$ cat src/rtl/stress_pkg.sv
// Shared types for the stress meter: level encoding, window FSM states and the
// heart-rate level bump helper.
package stress_pkg;

  localparam int unsigned LEVEL_W = 2;
  localparam int unsigned RATE_W  = 8;

  typedef enum logic [LEVEL_W-1:0] {
    CALM   = 2'd0,
    MEDIUM = 2'd1,
    HIGH   = 2'd2
  } level_t;

  typedef enum logic [1:0] {
    S_IDLE  = 2'd0,
    S_ACCUM = 2'd1,
    S_EVAL  = 2'd2
  } state_t;

  // Raise a level by one step, saturating at HIGH.
  function automatic level_t bump_level(input level_t lvl);
    return (lvl == CALM) ? MEDIUM : HIGH;
  endfunction

endpackage

$ cat src/rtl/stress_meter_if.sv
// DSP sample bus: a data word qualified by a ready level.
interface stress_meter_if #(
  parameter int unsigned SAMPLE_W = 8
);
  logic [SAMPLE_W-1:0] dsp_data;
  logic                dsp_ready;

  modport master (output dsp_data, output dsp_ready);
  modport slave  (input  dsp_data, input  dsp_ready);
endinterface

$ cat src/rtl/pulse_rate_counter.sv
// Counts rising edges of a pulse level over MEAS_TICKS tick strobes and latches
// the total at each period boundary.
module pulse_rate_counter
  import stress_pkg::*;
#(
  parameter int unsigned MEAS_TICKS = 60
) (
  input  logic              clk,
  input  logic              reset,
  input  logic              tick,
  input  logic              pulse,
  output logic [RATE_W-1:0] rate
);

  localparam int unsigned TICK_W = (MEAS_TICKS > 1) ? $clog2(MEAS_TICKS) : 1;

  logic              pulse_q;
  logic [TICK_W-1:0] tick_cnt;
  logic [RATE_W-1:0] cnt;
  logic              pulse_rise_c;
  logic              period_end_c;

  assign pulse_rise_c = pulse & ~pulse_q;
  assign period_end_c = tick && (tick_cnt == TICK_W'(MEAS_TICKS - 1));

  // An edge landing on the boundary cycle seeds the new period's count.
  always_ff @(posedge clk or posedge reset) begin
    if (reset) begin
      pulse_q  <= 1'b0;
      tick_cnt <= '0;
      cnt      <= '0;
      rate     <= '0;
    end else begin
      pulse_q <= pulse;
      if (period_end_c) begin
        rate     <= cnt;
        cnt      <= RATE_W'(pulse_rise_c);
        tick_cnt <= '0;
      end else begin
        if (tick) tick_cnt <= tick_cnt + TICK_W'(1);
        if (pulse_rise_c && (cnt != '1)) cnt <= cnt + RATE_W'(1);
      end
    end
  end

endmodule

$ cat src/rtl/stress_meter.sv
// Windowed cry-volume averager with hysteretic stress level; optional
// heart-rate boost compiled in with STRESS_HEART_EN.
module stress_meter
  import stress_pkg::*;
#(
  parameter int unsigned         SAMPLE_W   = 8,
  parameter int unsigned         WIN_LOG2   = 4,
  parameter logic [SAMPLE_W-1:0] TH_LOW     = SAMPLE_W'(64),
  parameter logic [SAMPLE_W-1:0] TH_HIGH    = SAMPLE_W'(160),
  parameter logic [SAMPLE_W-1:0] HYST       = SAMPLE_W'(8),
  parameter int unsigned         CONT_WIN   = 4,
  parameter int unsigned         MEAS_TICKS = 60,
  parameter logic [RATE_W-1:0]   HART_TH    = RATE_W'(140)
) (
  input  logic                clk,
  input  logic                reset,
  input  logic                tick,
  input  logic                hart_in,
  stress_meter_if.slave       dsp,
  output logic [SAMPLE_W-1:0] huil_vol,
  output logic [LEVEL_W-1:0]  stress_level,
  output logic                stress_laag,
  output logic                stress_continu,
  output logic [RATE_W-1:0]   hart_rate
);

  localparam int unsigned         ACC_W     = SAMPLE_W + WIN_LOG2;
  localparam int unsigned         CNT_W     = WIN_LOG2 + 1;
  localparam int unsigned         CONT_W    = $clog2(CONT_WIN + 1);
  localparam logic [CNT_W-1:0]    LAST_CNT  = CNT_W'((1 << WIN_LOG2) - 1);
  localparam logic [SAMPLE_W-1:0] FALL_HIGH = TH_HIGH - HYST;
  localparam logic [SAMPLE_W-1:0] FALL_LOW  = TH_LOW - HYST;

  state_t            state;
  logic              ready_q;
  logic [ACC_W-1:0]  acc;
  logic [CNT_W-1:0]  cnt;
  logic [CONT_W-1:0] high_cnt;
  level_t            vol_lvl;

  logic                cap_c;
  logic [SAMPLE_W-1:0] avg_c;
  level_t              vol_next_c;
  level_t              lvl_next_c;
  logic [CONT_W-1:0]   high_next_c;

  assign cap_c = dsp.dsp_ready & ~ready_q;
  assign avg_c = SAMPLE_W'(acc >> WIN_LOG2);

  // Hysteresis runs on the volume-only level; the heart boost sits on top.
  always_comb begin
    vol_next_c = vol_lvl;
    if (avg_c >= TH_HIGH) begin
      vol_next_c = HIGH;
    end else begin
      if ((vol_lvl == HIGH) && (avg_c < FALL_HIGH)) vol_next_c = MEDIUM;
      if ((vol_lvl != CALM) && (avg_c < FALL_LOW))  vol_next_c = CALM;
      if ((avg_c >= TH_LOW) && (vol_next_c == CALM)) vol_next_c = MEDIUM;
    end
    lvl_next_c = vol_next_c;
`ifdef STRESS_HEART_EN
    if (hart_rate > HART_TH) lvl_next_c = bump_level(vol_next_c);
`endif
    high_next_c = '0;
    if (lvl_next_c == HIGH)
      high_next_c = (high_cnt == CONT_W'(CONT_WIN)) ? high_cnt : high_cnt + CONT_W'(1);
  end

  always_ff @(posedge clk or posedge reset) begin
    if (reset) begin
      state          <= S_IDLE;
      ready_q        <= 1'b0;
      acc            <= '0;
      cnt            <= '0;
      high_cnt       <= '0;
      vol_lvl        <= CALM;
      huil_vol       <= '0;
      stress_level   <= CALM;
      stress_laag    <= 1'b1;
      stress_continu <= 1'b0;
    end else begin
      ready_q <= dsp.dsp_ready;
      case (state)
        S_IDLE: begin
          if (cap_c) begin
            acc   <= ACC_W'(dsp.dsp_data);
            cnt   <= CNT_W'(1);
            state <= S_ACCUM;
          end
        end
        S_ACCUM: begin
          if (cap_c) begin
            acc <= acc + ACC_W'(dsp.dsp_data);
            cnt <= cnt + CNT_W'(1);
            if (cnt == LAST_CNT) state <= S_EVAL;
          end
        end
        S_EVAL: begin
          huil_vol       <= avg_c;
          vol_lvl        <= vol_next_c;
          stress_level   <= lvl_next_c;
          stress_laag    <= (lvl_next_c == CALM);
          high_cnt       <= high_next_c;
          stress_continu <= (high_next_c == CONT_W'(CONT_WIN));
          // A capture here opens the next window rather than being dropped.
          acc   <= cap_c ? ACC_W'(dsp.dsp_data) : '0;
          cnt   <= cap_c ? CNT_W'(1) : '0;
          state <= S_ACCUM;
        end
        default: state <= S_IDLE;
      endcase
    end
  end

`ifdef STRESS_HEART_EN
  pulse_rate_counter #(
    .MEAS_TICKS (MEAS_TICKS)
  ) u_rate (
    .clk   (clk),
    .reset (reset),
    .tick  (tick),
    .pulse (hart_in),
    .rate  (hart_rate)
  );
`else
  logic unused_ok;
  assign unused_ok = ^{tick, hart_in, HART_TH, MEAS_TICKS};
  assign hart_rate = '0;
`endif

endmodule

$ cat src/flat_wrapper.sv
// flat-port wrapper written by rule: the top's interface ports become plain ports
module stress_meter_flat import stress_pkg::*;
#(
  parameter int unsigned         SAMPLE_W   = 8,
  parameter int unsigned         WIN_LOG2   = 4,
  parameter logic [SAMPLE_W-1:0] TH_LOW     = SAMPLE_W'(64),
  parameter logic [SAMPLE_W-1:0] TH_HIGH    = SAMPLE_W'(160),
  parameter logic [SAMPLE_W-1:0] HYST       = SAMPLE_W'(8),
  parameter int unsigned         CONT_WIN   = 4,
  parameter int unsigned         MEAS_TICKS = 60,
  parameter logic [RATE_W-1:0]   HART_TH    = RATE_W'(140)
)
  (clk, reset, tick, hart_in, huil_vol, stress_level, stress_laag, stress_continu, hart_rate, dsp_dsp_data, dsp_dsp_ready);
  stress_meter_if #(.SAMPLE_W(SAMPLE_W)) dsp_i ();
  input  logic clk;
  input  logic reset;
  input  logic tick;
  input  logic hart_in;
  output logic [SAMPLE_W-1:0] huil_vol;
  output logic [LEVEL_W-1:0] stress_level;
  output logic stress_laag;
  output logic stress_continu;
  output logic [RATE_W-1:0] hart_rate;
  input wire logic [$bits(dsp_i.dsp_data)-1:0] dsp_dsp_data;
  input wire logic [$bits(dsp_i.dsp_ready)-1:0] dsp_dsp_ready;
  assign dsp_i.dsp_data = dsp_dsp_data;
  assign dsp_i.dsp_ready = dsp_dsp_ready;
  stress_meter #(.SAMPLE_W(SAMPLE_W), .WIN_LOG2(WIN_LOG2), .TH_LOW(TH_LOW), .TH_HIGH(TH_HIGH), .HYST(HYST), .CONT_WIN(CONT_WIN), .MEAS_TICKS(MEAS_TICKS), .HART_TH(HART_TH)) u_core (.clk(clk), .reset(reset), .tick(tick), .hart_in(hart_in), .dsp(dsp_i), .huil_vol(huil_vol), .stress_level(stress_level), .stress_laag(stress_laag), .stress_continu(stress_continu), .hart_rate(hart_rate));
endmodule
$ cat config.mk
export PLATFORM = asap7
export DESIGN_NAME = stress_meter_flat
export DESIGN_NICKNAME = d
export VERILOG_FILES = /design/src/rtl/stress_pkg.sv /design/src/rtl/stress_meter_if.sv /design/src/rtl/pulse_rate_counter.sv /design/src/rtl/stress_meter.sv /design/src/flat_wrapper.sv
export SDC_FILE = /design/constraint.sdc
export NUM_CORES = 1
export LEC_CHECK = 0
export ABC_AREA = 0
export BUFFER_PORTS_ARGS = -buffer_cell BUFx2_ASAP7_75t_R
export CAP_MARGIN = 0
export CORE_UTILIZATION = 30
export CORNER = WC
export DETAILED_ROUTE_END_ITERATION = 8
export GPL_TIMING_DRIVEN = 0
export PLACE_DENSITY = 0.59
export SLEW_MARGIN = 40
export SYNTH_ARGS = -nofsm -noshare
export SYNTH_HDL_FRONTEND = slang
export SYNTH_SLANG_ARGS = --single-unit
$ cat constraint.sdc
# times in ps, capacitances in fF
create_clock -name clk -period 1270 [get_ports clk]
set_input_delay 317.5 -clock clk [delete_from_list [all_inputs] [get_ports clk]]
set_output_delay 317.5 -clock clk [all_outputs]
set_load 0.5 [all_outputs]
==> flow_metrics.tcl <==
set metrics [dict create \
    holdBufCountCts 0 \
    synth_area_sq_um 36.41 \
    setup_violations 0 \
    dr.pass1.iters 3 \
    grt_usage 0.05485 \
    run_status "complete, no violations" \
    final_cell_mix "INVx1 (40), BUFx2 (37), AO21x1 (35), DFFASRHQNx1 (35), TIEHIx1 (35)" \
    period_share 0.5336 \
    crit_type "input port to flip-flop" \
    area_delta_synth_final_pct 19.02 \
    final_common_cell "INVx1" \
    grt_pass1_wl_um 1213 \
    grt_setup_unrepaired "false" \
    grt_max_degree 19 \
    die_area_sq_um 169.4 \
    drc 0 \
    relSlewSlack 0.5998 \
    io_buffers 20 \
    yosys_warnings 1 \
    synth-seq-area-share 0.3644 \
    critPathCaptureType "flip-flop" \
    cts_tree "built" \
    worstHoldPathType "flip-flop to flip-flop" \
    rows 40 \
    hold_viol 0 \
    wl_per_cell_um 1.708 \
    initial_core_util 0.3075 \
    min_period_ps 677.7 \
    gp_congestion 0.5352 \
    maxCapViolations 0 \
    die_w_um 13.02 \
    ios 33 \
    grt_pass1_vias 2587 \
    cts_resized 0 \
    dominantRegCellSynth "DFFASRHQNx1" \
    async_reset_ff_frac 1.000 \
    r2r-start "u_core.acc[0]" \
    cp.arrival_ps 730 \
    ff2ff_path_depth 10 \
    cp_max_fo 3 \
    via_count 2817 \
    cts_made_buffers 5 \
    crit_start "dsp_dsp_data[0]" \
    cts.sinks 35 \
    initialDrtViolationCount 60 \
    dp_hpwl_um 577.2 \
    cts-htree-levels 2 \
    critPathRequiredTime_ps 1322 \
    clk_pin_slew_worst_paths_ps 32 \
    grt-ovfl-total 0 \
    power.leakage_nw 439.7 \
    die_h_um 13.02 \
    final_antenna_net_count 0 \
    rr_endpoint "u_core.acc[11]" \
    cp-start-kind "input port" \
    core-area_sq_um 118.4 \
    avgSynthCellArea_sq_um 0.1264 \
    power_mw 0.1270 \
    insertion_delay_ps 80 \
    synth_cells 288 \
    ff2ff_setup_slack_ps 735 \
    antennaDiodeCount 0 \
    fmax_mhz 1476 \
    vias_per_cell 6.417 \
    synth-seq-cells 35 \
    worst_pin_slew_ps 128.1 \
    wl_um 750 \
    powerDensity_nw_per_um2 2931 \
    setup-tns-final_ps 0 \
    layout-drive-gt1-share 0.2953 \
    cp-endpoint "u_core.acc[11]" \
    synth_cell_type_count 36 \
    drv_slew 0 \
    cts_setup_buffers 0 \
    nets 373 \
    root_buffer "BUFx4" \
    ir_drop_mv 0.8300 \
    clock_path_buffers 2 \
    clock_skew_ps 5.795 \
]
==> metal layers <==
layer | GRT usage | vias up | routed length, um
M1 | - | 1072 | -
M4 | 0.01460 | 24 | 53
M3 | 0.1155 | 135 | 381
M2 | 0.1236 | 1586 | 293
M6 | 0 | 0 | 0
M7 | 0 | - | 0
M5 | 0.01261 | 0 | 22
==> critical path, cell delays in order <==
cell and delay, ps:
BUFx2 26, NAND2x1 19, FAx1 59, FAx1 61, INVx1 30, MAJx2 48
AO221x1 56, AO31x2 46, AO21x1 30, AND3x1 36
==> metrics by stage <==
| step | cell area (sq um) | utilization | setup WS, ps | instances | hold WS, ps |
|---|---|---|---|---|---|
| after floorplan | 38.20 | - | 564.3 | 329 | 91.15 |
| after global placement | 41.99 | 0.3547 | 505.4 | 429 | 92.87 |
| after detailed placement | 42.40 | 0.3581 | 499.4 | 431 | 94.05 |
| after CTS | 43.33 | 0.3660 | 587.6 | 439 | 92.23 |
| after global routing | 43.33 | 0.3660 | 567.4 | 439 | 97.12 |
| final | 43.33 | 0.3660 | 592.3 | 439 | 92.06 |
==> cell families after synthesis <==
group / count (synthesis) / share of synthesized area
and+or+nand+nor: 90 / 0.2247
other: 2 / 0.002403
xor gates and xnor gates: 2 / 0.008811
adders and majority gates: 5 / 0.02203
buffers and inverters: 64 / 0.09972
AOI/OAI and AO/OA: 90 / 0.2779
DFF: 35 / 0.3644
==> synthesized netlist by cell type (all sizes together), types with 5 or more instances <==
master	count	area, sq um
AO32	5	0.5832
OR3	18	1.575
NAND2	24	2.158
BUF	21	1.720
NOR2	10	0.8748
AOI21	5	0.5832
OA211	6	0.6998
AO221	5	0.7290
INV	43	1.910
AO21	35	3.062
OA21	15	1.531
AND2	15	1.312
AND3	15	1.429
DFFASRHQN	35	13.27
==> power breakdown <==
group / leakage (nW) / switching, mW / internal (mW)
Clock: 15.8 / 0.00850 / 0.0103
Combinational: 349 / 0.0327 / 0.0335
Sequential: 74.7 / 0.00781 / 0.0337
Total: 440 / 0.0490 / 0.0775
==> registers in the layout, summed over array words and instances, names as in the netlist <==
| name | flops |
|---|---|
| u_core.stress_continu | 1 |
| u_core.cnt | 5 |
| u_core.stress_laag | 1 |
| u_core.ready_q | 1 |
| u_core.huil_vol | 8 |
| u_core.high_cnt | 3 |
| u_core.state | 2 |
| u_core.stress_level | 2 |
| u_core.acc | 12 |
==> how the worst min path moves through the flow <==
stage,from,endpoint,slack [ps],cells past startpoint
3_5_place_dp,u_core.cnt[4],u_core.state[1],94,1
6_report,u_core.cnt[4],u_core.state[1],92,1
3_3_place_gp,u_core.cnt[4],u_core.state[1],93,1
2_1_floorplan,u_core.cnt[4],u_core.state[1],91,1
5_1_grt,u_core.cnt[4],u_core.state[1],97,1
4_1_cts,u_core.cnt[4],u_core.state[1],92,1
==> final cells by class <==
cell class / instances / area (sq um)
multi-input cells: 187 / 19.42
repair buffers: 22 / 1.837
inverters: 43 / 1.939
plain buffers: 21 / 1.720
flip-flops and latches: 35 / 13.27
tie cells: 43 / 1.881
clock buffers: 8 / 0.9331
fillers: 598 / 75.06
well taps: 80 / 2.333
Power figures use the tool's default switching activity.
